This run uses the ASAP7 PDK with modified .lib files. The gates' delay, capacitance and power values were changed, so the results differ from those of the original ASAP7. The other PDK files (.lef, .gds, wire RC) are unchanged.

**src/rtl/seq_bin2bcd_pkg.sv**
```systemverilog
// Shared calculator definitions: FSM encodings, display glyph codes and default operand sizes.
package seq_bin2bcd_pkg;

  typedef enum logic [1:0] {
    S_IDLE  = 2'd0,
    S_LOAD  = 2'd1,
    S_SHIFT = 2'd2,
    S_DONE  = 2'd3
  } state_e;

  localparam logic [3:0] MINUS_GLYPH = 4'b1010;
  localparam logic [3:0] BLANK_GLYPH = 4'b1100;

  localparam int DEF_BIN_W  = 9;
  localparam int DEF_DIGITS = 3;

  function automatic logic bcd_digit_invalid(input logic [3:0] d);
    return d > 4'd9;
  endfunction

endpackage

```
**src/rtl/seq_bin2bcd_add3.sv**
```systemverilog
// Double-dabble correction cell: a digit of 5 or more gets +3 before the next left shift.
module bcd_add3 (
  input  logic [3:0] d_i,
  output logic [3:0] d_o
);

  assign d_o = (d_i >= 4'd5) ? d_i + 4'd3 : d_i;

endmodule

```
**src/rtl/seq_bin2bcd.sv**
```systemverilog
// Multi-cycle signed binary -> sign + BCD converter behind a start/done handshake.
// start accepted at edge N gives a done pulse in cycle N+BIN_W+2; start is ignored unless idle.
module seq_bin2bcd
  import seq_bin2bcd_pkg::*;
#(
  parameter int BIN_W  = DEF_BIN_W,
  parameter int DIGITS = DEF_DIGITS
) (
  input  logic                  CLOCK_50,
  input  logic                  resetn,
  input  logic                  start,
  input  logic [BIN_W-1:0]      bin_in,
  output logic                  busy,
  output logic                  done,
  output logic [4*DIGITS-1:0]   bcd_out,
  output logic                  neg,
  output logic                  ovf
);

  localparam int SW = 4*DIGITS + 1;
  localparam int CW = $clog2(BIN_W + 1);

  state_e              state_q, state_d;
  logic [SW-1:0]       scr_q, scr_d;
  logic [BIN_W-1:0]    mag_q, mag_d;
  logic [CW-1:0]       cnt_q, cnt_d;
  logic                negr_q, negr_d;
  logic                lost_q, lost_d;
  logic                busy_q, busy_d;
  logic                done_q, done_d;
  logic [4*DIGITS-1:0] bcd_q, bcd_d;
  logic                neg_q, neg_d;
  logic                ovf_q, ovf_d;

  logic [4*DIGITS-1:0] adj_dig;
  logic [SW-1:0]       adj;
  logic                dig_bad;

  for (genvar g = 0; g < DIGITS; g++) begin : g_add3
    bcd_add3 u_add3 (
      .d_i (scr_q[4*g +: 4]),
      .d_o (adj_dig[4*g +: 4])
    );
  end

  // The top scratch bit is the overflow carry and never gets corrected.
  assign adj = {scr_q[SW-1], adj_dig};

  always_comb begin
    dig_bad = 1'b0;
    for (int i = 0; i < DIGITS; i++) begin
      dig_bad = dig_bad | bcd_digit_invalid(scr_q[4*i +: 4]);
    end
  end

  always_comb begin
    state_d = state_q;
    scr_d   = scr_q;
    mag_d   = mag_q;
    cnt_d   = cnt_q;
    negr_d  = negr_q;
    lost_d  = lost_q;
    busy_d  = busy_q;
    done_d  = 1'b0;
    bcd_d   = bcd_q;
    neg_d   = neg_q;
    ovf_d   = ovf_q;
    unique case (state_q)
      S_IDLE: begin
        if (start) begin
          mag_d   = bin_in;
          busy_d  = 1'b1;
          state_d = S_LOAD;
        end
      end
      S_LOAD: begin
        // Negating the most negative value wraps to itself, which read unsigned is the right magnitude.
        negr_d  = mag_q[BIN_W-1];
        mag_d   = mag_q[BIN_W-1] ? -mag_q : mag_q;
        scr_d   = '0;
        lost_d  = 1'b0;
        cnt_d   = CW'(BIN_W);
        state_d = S_SHIFT;
      end
      S_SHIFT: begin
        scr_d  = {adj[SW-2:0], mag_q[BIN_W-1]};
        mag_d  = {mag_q[BIN_W-2:0], 1'b0};
        lost_d = lost_q | adj[SW-1];
        cnt_d  = cnt_q - CW'(1);
        if (cnt_q == CW'(1)) begin
          state_d = S_DONE;
        end
      end
      S_DONE: begin
        bcd_d   = scr_q[SW-2:0];
        neg_d   = negr_q;
        ovf_d   = lost_q | scr_q[SW-1] | dig_bad;
        done_d  = 1'b1;
        busy_d  = 1'b0;
        state_d = S_IDLE;
      end
      default: state_d = S_IDLE;
    endcase
  end

  always_ff @(posedge CLOCK_50 or negedge resetn) begin
    if (!resetn) begin
      state_q <= S_IDLE;
      scr_q   <= '0;
      mag_q   <= '0;
      cnt_q   <= '0;
      negr_q  <= 1'b0;
      lost_q  <= 1'b0;
      busy_q  <= 1'b0;
      done_q  <= 1'b0;
      bcd_q   <= '0;
      neg_q   <= 1'b0;
      ovf_q   <= 1'b0;
    end else begin
      state_q <= state_d;
      scr_q   <= scr_d;
      mag_q   <= mag_d;
      cnt_q   <= cnt_d;
      negr_q  <= negr_d;
      lost_q  <= lost_d;
      busy_q  <= busy_d;
      done_q  <= done_d;
      bcd_q   <= bcd_d;
      neg_q   <= neg_d;
      ovf_q   <= ovf_d;
    end
  end

  assign busy    = busy_q;
  assign done    = done_q;
  assign bcd_out = bcd_q;
  assign neg     = neg_q;
  assign ovf     = ovf_q;

endmodule

```
**config.mk**
```make
export PLATFORM = asap7
export DESIGN_NAME = seq_bin2bcd
export DESIGN_NICKNAME = d
export VERILOG_FILES = /design/src/rtl/seq_bin2bcd_pkg.sv /design/src/rtl/seq_bin2bcd_add3.sv /design/src/rtl/seq_bin2bcd.sv
export SDC_FILE = /design/constraint.sdc
export NUM_CORES = 1
export LEC_CHECK = 0
export BUFFER_PORTS_ARGS = -buffer_cell BUFx2_ASAP7_75t_R
export CORE_MARGIN = 3
export CORE_UTILIZATION = 50
export CORNER = TC
export DETAILED_ROUTE_END_ITERATION = 12
export PLACE_DENSITY = 0.77
export RECOVER_POWER = 25
export SLEW_MARGIN = 0
export SYNTH_ARGS = -nofsm -noshare
export SYNTH_HDL_FRONTEND = slang
export SYNTH_SLANG_ARGS = --single-unit
export TC_NLDM_LIB_FILES = /design/modified/asap7sc7p5t_AO_RVT_TT_nldm_211120.lib /design/modified/asap7sc7p5t_INVBUF_RVT_TT_nldm_220122.lib /design/modified/asap7sc7p5t_OA_RVT_TT_nldm_211120.lib /design/modified/asap7sc7p5t_SIMPLE_RVT_TT_nldm_211120.lib /design/modified/asap7sc7p5t_SEQ_RVT_TT_nldm_220123.lib
```
**constraint.sdc**
```tcl
# times in ps, capacitances in fF
create_clock -name CLOCK_50 -period 420 [get_ports CLOCK_50]
set_input_delay 63 -clock CLOCK_50 [delete_from_list [all_inputs] [get_ports CLOCK_50]]
set_output_delay 63 -clock CLOCK_50 [all_outputs]
set_load 1 [all_outputs]
```
**asap7_excerpts/config.mk**
```make
# Some lines of asap7/config.mk
# The design's config.mk overrides what is set with ?=.
export DONT_USE_CELLS          = *x1p*_ASAP7* *xp*_ASAP7*
export DONT_USE_CELLS          += SDF* ICG*
export IO_PLACER_H             ?= M4
export IO_PLACER_V             ?= M5
export PLACE_DENSITY ?= 0.60
export MIN_ROUTING_LAYER       ?= M2
export MIN_CLK_ROUTING_LAYER   ?= M4
export MAX_ROUTING_LAYER       ?= M7
```
**asap7_excerpts/tech.lef**
```lef
# Some lines of asap7/lef/asap7_tech_1x_201209.lef
LAYER M2
  TYPE ROUTING ;
  DIRECTION HORIZONTAL ;
  WIDTH 0.018 ;
  PITCH 0.045 0.036 ;
END M2
LAYER M3
  TYPE ROUTING ;
  DIRECTION VERTICAL ;
  PITCH 0.036 ;
  WIDTH 0.018 ;
END M3
LAYER M4
  TYPE ROUTING ;
  DIRECTION HORIZONTAL ;
  PITCH 0.048 ;
  WIDTH 0.024 ;
END M4
LAYER M5
  TYPE ROUTING ;
  DIRECTION VERTICAL ;
  PITCH 0.048 ;
  WIDTH 0.024 ;
END M5
LAYER M6
  TYPE ROUTING ;
  DIRECTION HORIZONTAL ;
  PITCH 0.064 ;
  WIDTH 0.032 ;
END M6
LAYER M7
  TYPE ROUTING ;
  DIRECTION VERTICAL ;
  PITCH 0.064 ;
  WIDTH 0.032 ;
  TYPE ROUTING ;
  DIRECTION VERTICAL ;
END M7
# Some lines of asap7/lef/asap7sc7p5t_28_R_1x_220121a.lef
SITE asap7sc7p5t
  CLASS CORE ;
  SIZE 0.054 BY 0.270 ;
END asap7sc7p5t
```
**asap7_excerpts/setRC.tcl**
```tcl
# Some lines of asap7/setRC.tcl
# Resistance in kohm and capacitance in fF, per um of wire. Final timing uses extracted values instead.
set_layer_rc -layer M2 -resistance 4.62311E-02 -capacitance 1.84542E-01
set_layer_rc -layer M3 -resistance 3.63251E-02 -capacitance 1.53955E-01
set_layer_rc -layer M4 -resistance 2.03083E-02 -capacitance 1.89434E-01
set_layer_rc -layer M5 -resistance 1.93005E-02 -capacitance 1.71593E-01
set_layer_rc -layer M6 -resistance 1.18619E-02 -capacitance 1.76146E-01
set_layer_rc -layer M7 -resistance 1.25311E-02 -capacitance 1.47030E-01
set_wire_rc -signal -resistance 3.23151E-02 -capacitance 1.73323E-01
set_wire_rc -clock -resistance 5.13971E-02 -capacitance 1.44549E-01
```
**asap7_excerpts/modified/cells.lib**
```liberty
/* modified .lib: these are not the original PDK's values */
/* An excerpt, not the whole library; the values are the modified ones that the flow read. Cells:
   for some kinds of gate, the type with the most total area after synthesis. Some cells of the
   worst setup path after layout are included. Some of that path's arcs have their delay table, with
   only the index points near the path's slews and loads. Of an arc's conditions, only those that
   set its delay on the path are kept. The other tables are samples, cut to their first index
   points. All files have the units and conditions of the first. Other cells, attributes and tables
   are omitted. */
/* /design/modified/asap7sc7p5t_AO_RVT_TT_nldm_211120.lib (modified) */
library (asap7sc7p5t_AO_RVT_TT_nldm_211120) {
  delay_model : table_lookup;
  capacitive_load_unit (1,ff);
  leakage_power_unit : "1pW";
  time_unit : "1ps";
  voltage_unit : "1V";
  input_threshold_pct_fall : 50;
  input_threshold_pct_rise : 50;
  nom_voltage : 0.7;
  output_threshold_pct_fall : 50;
  output_threshold_pct_rise : 50;
  slew_lower_threshold_pct_fall : 10;
  slew_lower_threshold_pct_rise : 10;
  slew_upper_threshold_pct_fall : 90;
  slew_upper_threshold_pct_rise : 90;
  lu_table_template (delay_template_7x7_x1) {
    variable_1 : input_net_transition;
    variable_2 : total_output_net_capacitance;
  }
  cell (AO21x1_ASAP7_75t_R) {
    area : 0.08748;
    leakage_power () {
      value : 172.293;
    }
    pin (Y) {
      direction : output;
      function : "(A1 * A2) + (B)";
      max_capacitance : 46.08;
      timing () {
        related_pin : "B";
        timing_sense : positive_unate;
        timing_type : combinational;
        when : "(!A1 * A2)";
        cell_fall (delay_template_7x7_x1) {
          index_1 ("40, 80");
          index_2 ("2.88, 5.76, 11.52");
          values ( \
            "30.6951, 38.6768, 54.1093", \
            "36.0421, 44.1445, 59.7175" \
          );
        }
      }
    }
    pin (A1) {
      direction : input;
      capacitance : 0.606067;
    }
    pin (A2) {
      direction : input;
      capacitance : 0.621322;
    }
    pin (B) {
      direction : input;
      capacitance : 0.622103;
    }
  }
}
/* /design/modified/asap7sc7p5t_INVBUF_RVT_TT_nldm_220122.lib (modified) */
library (asap7sc7p5t_INVBUF_RVT_TT_nldm_211120) {
  lu_table_template (delay_template_7x7_x1) {
    variable_1 : input_net_transition;
    variable_2 : total_output_net_capacitance;
  }
  cell (BUFx2_ASAP7_75t_R) {
    area : 0.0729;
    leakage_power () {
      value : 177.354;
    }
    pin (Y) {
      direction : output;
      function : "A";
      max_capacitance : 92.16;
      timing () {
        related_pin : "A";
        timing_sense : positive_unate;
        timing_type : combinational;
        cell_rise (delay_template_7x7_x1) {
          index_1 ("5, 10, 20");
          index_2 ("1.44, 2.88, 5.76");
          values ( \
            "9.08372, 10.8622, 14.067", \
            "10.0372, 11.7783, 15.0419", \
            "11.7701, 13.523, 16.7136" \
          );
        }
      }
    }
    pin (A) {
      direction : input;
      capacitance : 0.683877;
    }
  }
  cell (INVx1_ASAP7_75t_R) {
    area : 0.04374;
    leakage_power () {
      value : 63.9485;
    }
    pin (Y) {
      direction : output;
      function : "!A";
      max_capacitance : 46.08;
    }
    pin (A) {
      direction : input;
      capacitance : 0.725316;
    }
  }
  cell (INVx2_ASAP7_75t_R) {
    area : 0.05832;
    pin (Y) {
      direction : output;
      function : "!A";
      max_capacitance : 92.16;
      timing () {
        related_pin : "A";
        timing_sense : negative_unate;
        timing_type : combinational;
        cell_fall (delay_template_7x7_x1) {
          index_1 ("80, 160, 320");
          index_2 ("11.52, 23.04, 46.08");
          values ( \
            "32.739, 47.5319, 73.4692", \
            "43.951, 64.197, 93.9981", \
            "59.1818, 86.8889, 127.74" \
          );
        }
      }
    }
    pin (A) {
      direction : input;
      capacitance : 1.39559;
    }
  }
}
/* /design/modified/asap7sc7p5t_OA_RVT_TT_nldm_211120.lib (modified) */
library (asap7sc7p5t_OA_RVT_TT_nldm_211120) {
  lu_table_template (delay_template_7x7_x1) {
    variable_1 : input_net_transition;
    variable_2 : total_output_net_capacitance;
  }
  power_lut_template (power_template_7x7_x1) {
    variable_1 : input_transition_time;
    variable_2 : total_output_net_capacitance;
  }
  cell (OA211x2_ASAP7_75t_R) {
    area : 0.11664;
    pin (Y) {
      direction : output;
      function : "(A1 * B * C) + (A2 * B * C)";
      max_capacitance : 92.16;
      timing () {
        related_pin : "B";
        timing_sense : positive_unate;
        timing_type : combinational;
        when : "(A1 * A2 * C)";
        cell_fall (delay_template_7x7_x1) {
          index_1 ("40, 80");
          index_2 ("1.44, 2.88, 5.76");
          values ( \
            "45.3414, 49.1129, 55.2731", \
            "58.5747, 62.4508, 68.5852" \
          );
        }
      }
    }
    pin (A1) {
      direction : input;
      capacitance : 0.536901;
    }
    pin (A2) {
      direction : input;
      capacitance : 0.568599;
    }
    pin (B) {
      direction : input;
      capacitance : 0.433193;
    }
    pin (C) {
      direction : input;
      capacitance : 0.444899;
    }
  }
  cell (OA21x2_ASAP7_75t_R) {
    area : 0.10206;
    leakage_power () {
      value : 467.672;
    }
    pin (Y) {
      direction : output;
      function : "(A1 * B) + (A2 * B)";
      max_capacitance : 92.16;
      internal_power () {
        related_pin : "B";
        when : "(!A1 * A2)";
        rise_power (power_template_7x7_x1) {
          index_1 ("5, 10");
          index_2 ("1.44, 2.88, 5.76");
          values ( \
            "0.212824, 0.223108, 0.233543", \
            "0.208287, 0.218261, 0.228962" \
          );
        }
      }
    }
    pin (A1) {
      direction : input;
      capacitance : 0.610152;
    }
    pin (A2) {
      direction : input;
      capacitance : 0.64338;
    }
    pin (B) {
      direction : input;
      capacitance : 0.629919;
    }
  }
}
/* /design/modified/asap7sc7p5t_SIMPLE_RVT_TT_nldm_211120.lib (modified) */
library (asap7sc7p5t_SIMPLE_RVT_TT_nldm_211120) {
  lu_table_template (delay_template_7x7_x1) {
    variable_1 : input_net_transition;
    variable_2 : total_output_net_capacitance;
  }
  power_lut_template (power_template_7x7_x1) {
    variable_1 : input_transition_time;
    variable_2 : total_output_net_capacitance;
  }
  cell (AND4x1_ASAP7_75t_R) {
    area : 0.10206;
    leakage_power () {
      value : 174.122;
    }
    pin (Y) {
      direction : output;
      function : "(A * B * C * D)";
      max_capacitance : 46.08;
      timing () {
        related_pin : "A";
        timing_sense : positive_unate;
        timing_type : combinational;
        cell_rise (delay_template_7x7_x1) {
          index_1 ("5, 10, 20");
          index_2 ("0.72, 1.44, 2.88");
          values ( \
            "24.0387, 27.804, 34.1755", \
            "25.069, 28.8665, 35.1911", \
            "27.4542, 31.2155, 37.5653" \
          );
        }
      }
    }
    pin (A) {
      direction : input;
      capacitance : 0.665974;
    }
    pin (B) {
      direction : input;
      capacitance : 0.618824;
    }
    pin (C) {
      direction : input;
      capacitance : 0.61522;
    }
    pin (D) {
      direction : input;
      capacitance : 0.635912;
    }
  }
  cell (NAND2x1_ASAP7_75t_R) {
    area : 0.08748;
    leakage_power () {
      value : 234.475;
    }
    pin (Y) {
      direction : output;
      function : "(!A) + (!B)";
      max_capacitance : 46.08;
      timing () {
        related_pin : "A";
        timing_sense : negative_unate;
        timing_type : combinational;
        cell_rise (delay_template_7x7_x1) {
          index_1 ("5, 10, 20");
          index_2 ("0.72, 1.44");
          values ( \
            "6.74512, 8.67185", \
            "7.86013, 9.8501", \
            "10.238, 12.1904" \
          );
        }
      }
      internal_power () {
        related_pin : "B";
        rise_power (power_template_7x7_x1) {
          index_1 ("5, 10");
          index_2 ("0.72, 1.44, 2.88");
          values ( \
            "0.283087, 0.294348, 0.303468", \
            "0.27195, 0.280773, 0.290978" \
          );
        }
      }
    }
    pin (A) {
      direction : input;
      capacitance : 1.0793;
    }
    pin (B) {
      direction : input;
      capacitance : 1.07946;
    }
  }
  cell (NOR2x1_ASAP7_75t_R) {
    area : 0.08748;
    leakage_power () {
      value : 165.767;
    }
    pin (Y) {
      direction : output;
      function : "(!A * !B)";
      max_capacitance : 46.08;
      timing () {
        related_pin : "A";
        timing_sense : negative_unate;
        timing_type : combinational;
        cell_rise (delay_template_7x7_x1) {
          index_1 ("5, 10");
          index_2 ("0.72, 1.44");
          values ( \
            "5.60268, 7.29635", \
            "6.51035, 8.2174" \
          );
        }
      }
    }
    pin (A) {
      direction : input;
      capacitance : 1.01137;
    }
    pin (B) {
      direction : input;
      capacitance : 1.02735;
    }
  }
  cell (OR3x1_ASAP7_75t_R) {
    area : 0.08748;
    leakage_power () {
      value : 242.027;
    }
    pin (Y) {
      direction : output;
      function : "(A) + (B) + (C)";
      max_capacitance : 46.08;
      timing () {
        related_pin : "A";
        timing_sense : positive_unate;
        timing_type : combinational;
        cell_rise (delay_template_7x7_x1) {
          index_1 ("5, 10");
          index_2 ("0.72, 1.44");
          values ( \
            "7.98282, 9.819", \
            "8.98824, 10.8209" \
          );
        }
      }
    }
    pin (A) {
      direction : input;
      capacitance : 0.692066;
    }
    pin (B) {
      direction : input;
      capacitance : 0.647083;
    }
    pin (C) {
      direction : input;
      capacitance : 0.647417;
    }
  }
  cell (TIEHIx1_ASAP7_75t_R) {
    area : 0.04374;
    leakage_power () {
      value : 1.30648;
    }
    pin (H) {
      direction : output;
      function : "1";
    }
  }
  cell (XNOR2x2_ASAP7_75t_R) {
    area : 0.16038;
    leakage_power () {
      value : 286.21;
    }
    pin (Y) {
      direction : output;
      function : "(A * B) + (!A * !B)";
      max_capacitance : 92.16;
      timing () {
        related_pin : "A";
        timing_sense : positive_unate;
        timing_type : combinational;
        when : "B";
        cell_rise (delay_template_7x7_x1) {
          index_1 ("5, 10, 20");
          index_2 ("1.44, 2.88");
          values ( \
            "12.5127, 14.6244", \
            "13.1724, 15.2839", \
            "14.457, 16.5614" \
          );
        }
      }
    }
    pin (A) {
      direction : input;
      capacitance : 1.43953;
    }
    pin (B) {
      direction : input;
      capacitance : 1.39172;
    }
  }
}
/* /design/modified/asap7sc7p5t_SEQ_RVT_TT_nldm_220123.lib (modified) */
library (asap7sc7p5t_SEQ_RVT_TT_nldm_220123) {
  lu_table_template (delay_template_7x7) {
    variable_1 : input_net_transition;
    variable_2 : total_output_net_capacitance;
  }
  power_lut_template (passive_power_template_7x1) {
    variable_1 : input_transition_time;
  }
  cell (DFFASRHQNx1_ASAP7_75t_R) {
    area : 0.37908;
    leakage_power () {
      value : 571.339;
    }
    pin (QN) {
      direction : output;
      function : "IQN";
      max_capacitance : 46.08;
      timing () {
        related_pin : "CLK";
        timing_sense : non_unate;
        timing_type : rising_edge;
        cell_rise (delay_template_7x7) {
          index_1 ("10, 20, 40");
          index_2 ("23.04, 46.08");
          values ( \
            "86.1384, 138.026", \
            "87.9755, 140.037", \
            "91.2308, 143.12" \
          );
        }
      }
    }
    pin (CLK) {
      direction : input;
      capacitance : 0.708235;
      internal_power () {
        when : "(!D * !RESETN * !SETN * !QN)";
        rise_power (passive_power_template_7x1) {
          index_1 ("5, 10, 20");
          values ( \
            "0.408531, 0.404085, 0.396619" \
          );
        }
      }
    }
    pin (D) {
      direction : input;
      capacitance : 0.859369;
    }
    pin (RESETN) {
      direction : input;
      capacitance : 1.13188;
    }
    pin (SETN) {
      direction : input;
      capacitance : 1.65156;
    }
    ff (IQN,IQNN) {
      clear : "!SETN";
      clocked_on : "CLK";
      next_state : "!D";
      preset : "!RESETN";
    }
  }
}
```
The following results are with the modified .lib, not the original.
The excerpt's cells in the synthesized netlist
{"lib_cell": "DFFASRHQNx1", "count": 46, "area_um2": 17.438}
{"lib_cell": "NAND2x1", "count": 29, "area_um2": 2.537}
{"lib_cell": "OA21x2", "count": 20, "area_um2": 2.041}
{"lib_cell": "AO21x1", "count": 20, "area_um2": 1.750}
{"lib_cell": "INVx1", "count": 40, "area_um2": 1.750}
{"lib_cell": "BUFx2", "count": 21, "area_um2": 1.531}
{"lib_cell": "NOR2x1", "count": 11, "area_um2": 0.962}
{"lib_cell": "OA211x2", "count": 7, "area_um2": 0.816}
{"lib_cell": "OR3x1", "count": 9, "area_um2": 0.787}
{"lib_cell": "AND4x1", "count": 7, "area_um2": 0.714}
{"lib_cell": "XNOR2x2", "count": 4, "area_um2": 0.642}
{"lib_cell": "INVx2", "count": 1, "area_um2": 0.058}
{"lib_cell": "TIEHIx1", "count": 1, "area_um2": 0.044}
{"lib_cell": "types not in the excerpt (14)", "count": 62, "area_um2": 7.654}
{"lib_cell": "total", "count": 278, "area_um2": 38.724}

Worst setup path after layout, arc by arc
Extracted parasitics: loads include the wires, and delays are computed at the effective capacitance, not at the whole load.
{"block": "layout_launch", "kind": "reg-to-reg", "launch_clock_arrival_ps": 33.3}
{"lib_cell": "DFFASRHQNx1", "pins": "CLK to QN", "edge_in_out": "rise to rise", "wire_delay_in_ps": 0.0, "input_transition_ps": 32.1, "load_fF": 25.80, "arc_delay_ps": 93.5}
{"lib_cell": "INVx2", "pins": "A to Y", "edge_in_out": "rise to fall", "wire_delay_in_ps": 0.5, "input_transition_ps": 142.0, "load_fF": 14.39, "arc_delay_ps": 44.8}
{"lib_cell": "AO21x1", "pins": "B to Y", "edge_in_out": "fall to fall", "wire_delay_in_ps": 3.3, "input_transition_ps": 60.2, "load_fF": 8.51, "arc_delay_ps": 48.2}
{"lib_cell": "OA211x2", "pins": "B to Y", "edge_in_out": "fall to fall", "wire_delay_in_ps": 0.6, "input_transition_ps": 53.9, "load_fF": 0.77, "arc_delay_ps": 48.2}
{"lib_cell": "AO221x1", "pins": "C to Y", "edge_in_out": "fall to fall", "wire_delay_in_ps": 0.1, "input_transition_ps": 12.7, "load_fF": 0.99, "arc_delay_ps": 26.7}
{"block": "layout_path_end", "arrival_time_ps": 299.2, "t_required_ps": 449.9, "setup_slack_ps": 150.7}

The following results are with the modified .lib, not the original.
==> report_table.html <==
<table>
<tr><th>Metric</th><th>Value</th></tr>
<tr><th colspan="2">Clock tree</th></tr>
<tr><td>Number of setup buffers added after CTS</td><td>0</td></tr>
<tr><td>Hold buffer count at cts</td><td>0</td></tr>
<tr><td>CTS Buf Count</td><td>5</td></tr>
<tr><td>Clock H-tree levels</td><td>2</td></tr>
<tr><td>CTS tree</td><td>built</td></tr>
<tr><td>Bufs on Longest Clock Path</td><td>2</td></tr>
<tr><td>Total of cells resized after clock tree synthesis</td><td>0</td></tr>
<tr><td>Clock input transition at the sequential cells of the worst setup and hold paths</td><td>32 ps</td></tr>
<tr><td>Cell at the root of the clock tree</td><td>BUFx2</td></tr>
<tr><td>Insertion delay of the later-clocked pin in the worst-skew pair</td><td>34 ps</td></tr>
<tr><td>Number of sinks driven by the clock tree</td><td>46</td></tr>
<tr><th colspan="2">Placement</th></tr>
<tr><td>Placed wire-length estimate</td><td>509 µm</td></tr>
<tr><td>Gp weighted congestion</td><td>0.543</td></tr>
<tr><td>IO Port Bufs</td><td>27</td></tr>
<tr><td>Cell area after placement</td><td>43.0 µm²</td></tr>
<tr><th colspan="2">Yosys</th></tr>
<tr><td>Top cell type's share of synthesized area</td><td>0.450</td></tr>
<tr><td>Most used flip-flop cell after synthesis</td><td>DFFASRHQNx1</td></tr>
<tr><td>Post-synthesis sequential element count</td><td>46</td></tr>
<tr><td>Post-Synthesis Mean Instance Area</td><td>0.139 µm²</td></tr>
<tr><td>Count leader, synth</td><td>DFFASRHQNx1</td></tr>
<tr><td>Top cells by area in the synthesized netlist</td><td>DFFASRHQNx1 (45%), NAND2x1 (6.6%), OA21x2 (5.3%), AO21x1 (4.5%), INVx1 (4.5%)</td></tr>
<tr><td>Gate count after technology mapping</td><td>278</td></tr>
<tr><td>Register area share after synthesis</td><td>0.450</td></tr>
<tr><td>Async set or reset register ratio after synthesis</td><td>1.00</td></tr>
<tr><td>Yosys cell types</td><td>27</td></tr>
<tr><td>Area of the mapped netlist</td><td>38.7 µm²</td></tr>
<tr><td>Synthesis Warnings</td><td>1</td></tr>
<tr><td>Biggest area consumer among synthesized cells</td><td>DFFASRHQNx1</td></tr>
<tr><td>Synth cell count leaders</td><td>DFFASRHQNx1 (46), INVx1 (40), NAND2x1 (29)</td></tr>
<tr><th colspan="2">Setup path</th></tr>
<tr><td>Kind of end point of the critical path</td><td>flip-flop</td></tr>
<tr><td>Master of the slowest instance on the critical path</td><td>DFFASRHQNx1</td></tr>
<tr><td>Timing endpoint of the critical path</td><td>mag_q[7]</td></tr>
<tr><td>Largest stage delay, worst path</td><td>94 ps</td></tr>
<tr><td>Worst endpoint data arrival time</td><td>299 ps</td></tr>
<tr><td>Biggest fanout along the worst timing path</td><td>31</td></tr>
<tr><td>List of cells traversed by the critical path</td><td>INVx2, AO21x1, OA211x2, AO221x1</td></tr>
<tr><td>Number of cell instances on the worst register-to-register path</td><td>4</td></tr>
<tr><td>Startpoint of the lowest-slack register-to-register path</td><td>state_q[0]</td></tr>
<tr><td>Critical path required time</td><td>450 ps</td></tr>
<tr><td>Critical Path Start</td><td>state_q[0]</td></tr>
<tr><td>Launching element type of the critical path</td><td>flip-flop</td></tr>
<tr><td>R2r setup slk</td><td>151 ps</td></tr>
<tr><td>Kind of critical path</td><td>flip-flop to flip-flop</td></tr>
<tr><td>Reg-to-reg critical path endpoint</td><td>mag_q[7]</td></tr>
<tr><th colspan="2">Drt</th></tr>
<tr><td>Remaining antenna violation count after routing</td><td>0</td></tr>
<tr><td>Number of iterations in the first detailed-routing pass</td><td>4</td></tr>
<tr><td>Total length of routed wires</td><td>716 µm</td></tr>
<tr><td>Number of vias after detailed routing</td><td>2641</td></tr>
<tr><td>DRC violations left</td><td>0</td></tr>
<tr><td>Vias per cell</td><td>6.60</td></tr>
<tr><td>Drt wl/cell</td><td>1.79 µm</td></tr>
<tr><td>First-iteration detailed-routing DRC count</td><td>76</td></tr>
<tr><th colspan="2">Die</th></tr>
<tr><td>Area of the die</td><td>219 µm²</td></tr>
<tr><td>FP Rows</td><td>31</td></tr>
<tr><td>Core footprint</td><td>73.2 µm²</td></tr>
<tr><td>I/O pin count</td><td>28</td></tr>
<tr><td>Effective utilization at floorplan</td><td>0.529</td></tr>
<tr><td>Width of the die</td><td>14.8 µm</td></tr>
<tr><td>Chip Height</td><td>14.8 µm</td></tr>
<tr><th colspan="2">Layout</th></tr>
<tr><td>Total inserted antenna cells</td><td>0</td></tr>
<tr><td>Share of final-layout standard cells stronger than drive strength 1</td><td>0.251</td></tr>
<tr><td>Summed area of non-filler cells in the final layout</td><td>43.6 µm²</td></tr>
<tr><td>Area added between synthesis and finish</td><td>12.7%</td></tr>
<tr><td>Fin nets</td><td>349</td></tr>
<tr><th colspan="2">STA</th></tr>
<tr><td>Slew at the pin with the worst max-slew slack</td><td>170 ps</td></tr>
<tr><td>Max Fclk</td><td>3.71 GHz</td></tr>
<tr><td>Part of the cycle the worst path needs</td><td>0.641</td></tr>
<tr><td>Setup TNS</td><td>0 ps</td></tr>
<tr><td>Count of endpoints failing hold in the final timing report</td><td>0</td></tr>
<tr><td>Final setup violation count</td><td>0</td></tr>
<tr><td>Final worst path period need</td><td>269 ps</td></tr>
<tr><td>Unrepaired setup endpoints after global routing</td><td>no</td></tr>
<tr><td>Max-slew violation total from the final report</td><td>0</td></tr>
<tr><td>Worst clock skew</td><td>4.81 ps</td></tr>
<tr><td>Max-slew headroom</td><td>0.469</td></tr>
<tr><th colspan="2">Outcome</th></tr>
<tr><td>Run status</td><td>completed</td></tr>
<tr><th colspan="2">Job</th></tr>
<tr><td>Number of violations of the max-capacitance limit</td><td>0</td></tr>
<tr><th colspan="2">Power and ir drop</th></tr>
<tr><td>Leakage Power</td><td>50.9 nW</td></tr>
<tr><td>Total design power</td><td>0.000964 W</td></tr>
<tr><td>Peak supply drop</td><td>4.82 mV</td></tr>
<tr><td>Pwr/cell area</td><td>22100 nW/µm²</td></tr>
<tr><th colspan="2">Global route</th></tr>
<tr><td>Largest net degree at the start of global routing</td><td>47</td></tr>
<tr><td>Total global routing overflow</td><td>0</td></tr>
<tr><td>Combined global-route utilization of all metal layers</td><td>0.0405</td></tr>
<tr><td>First-pass GRT wire length</td><td>1180 µm</td></tr>
<tr><td>Number of global-route vias before repair</td><td>2401</td></tr>
<tr><th colspan="2">Worst hold path</th></tr>
<tr><td>Path category of the worst min-delay check</td><td>flip-flop to flip-flop</td></tr>
</table>
[kinds of logic (layout without fill, tap and decap cells)]
| group | count (synthesis) | after routing | share of synthesized area |
|---|---|---|---|
| flip-flops | 46 | 46 | 0.450 |
| AO/OA/AOI/OAI | 87 | 87 | 0.257 |
| other | 1 | 46 | 0.00113 |
| XOR/XNOR | 5 | 5 | 0.0207 |
| buffers and inverters | 62 | 77 | 0.0862 |
| AND/OR/NAND/NOR | 77 | 77 | 0.185 |
[sequential cells by signal, summed over array words and instances (netlist names)]
name     count
bcd_out     12
mag_q        9
cnt_q        4
state_q      2
busy         1
scr_q       13
lost_q       1
negr_q       1
ovf          1
done         1
neg          1
[worst min path at each step]
stage                   start     end  slack (ps)  cells past startpoint
global placement         busy    busy          40                      1
global route             busy    busy          40                      1
finish              scr_q[12]  lost_q          39                      1
CTS                      busy    busy          37                      1
detailed placement       busy    busy          38                      1
floorplan                busy    busy          36                      1
[placed cells by master (no fill, tap or decap)]
| master | count |
|---|---|
| AND2x2 | 7 |
| AND3x1 | 7 |
| AND4x1 | 7 |
| AND4x2 | 2 |
| AND5x1 | 2 |
| AND5x2 | 1 |
| AO21x1 | 20 |
| AO221x1 | 8 |
| AO22x1 | 6 |
| AO32x1 | 9 |
| AOI22x1 | 1 |
| BUFx2 | 32 |
| BUFx3 | 1 |
| DFFASRHQNx1 | 46 |
| INVx1 | 40 |
| INVx2 | 2 |
| INVx3 | 1 |
| INVx5 | 1 |
| NAND2x1 | 29 |
| NOR2x1 | 11 |
| OA211x2 | 7 |
| OA21x2 | 20 |
| OA22x2 | 4 |
| OAI21x1 | 5 |
| OAI22x1 | 7 |
| OR2x2 | 2 |
| OR3x1 | 9 |
| TIEHIx1 | 46 |
| XNOR2x2 | 4 |
| XOR2x2 | 1 |
[cell type report]
type,count,area (µm²)
multi-input cells,169,17.9
tie cells,46,2.01
repair buffers,28,2.06
clock inverters,3,0.233
flip-flops and latches,46,17.4
clock buffers,5,0.365
fillers,396,29.6
well taps,62,1.81
inverters,41,1.81
[worst max-delay path: cells and delay by family (launching register included)]
family | cells | cell delay (ps)
AOI/OAI and AO/OA | 3 | 123
DFF | 1 | 94
buffers and inverters | 1 | 45
[power breakdown]
group	internal, W	switching (W)	total, W
registers	0.000312	0.0000776	0.000390
logic	0.000273	0.000214	0.000488
clock network	0.0000270	0.0000596	0.0000866
[through the flow]
stage          utilization  worst slack (ps)  instances  hold slack, ps
4_1_cts              0.596               155        400            37.4
2_1_floorplan            -               239        323            35.5
5_1_grt              0.596               142        400            39.8
3_5_place_dp         0.588               158        392            38.4
6_report             0.596               151        400            39.1
3_3_place_gp         0.588               161        392            39.9
[routing by layer]
layer | share of wire | wire length, µm | up-vias | GRT usage
M1 | - | - | 1031 | -
M2 | 0.41 | 290 | 1435 | 0.0970
M3 | 0.45 | 323 | 160 | 0.0715
M4 | 0.12 | 84 | 15 | 0.0196
M5 | 0.024 | 17 | 0 | 0.0100
M6 | 0 | 0 | 0 | 0
M7 | 0 | 0 | - | 0
No activity file was read; power rests on OpenSTA's default activity.
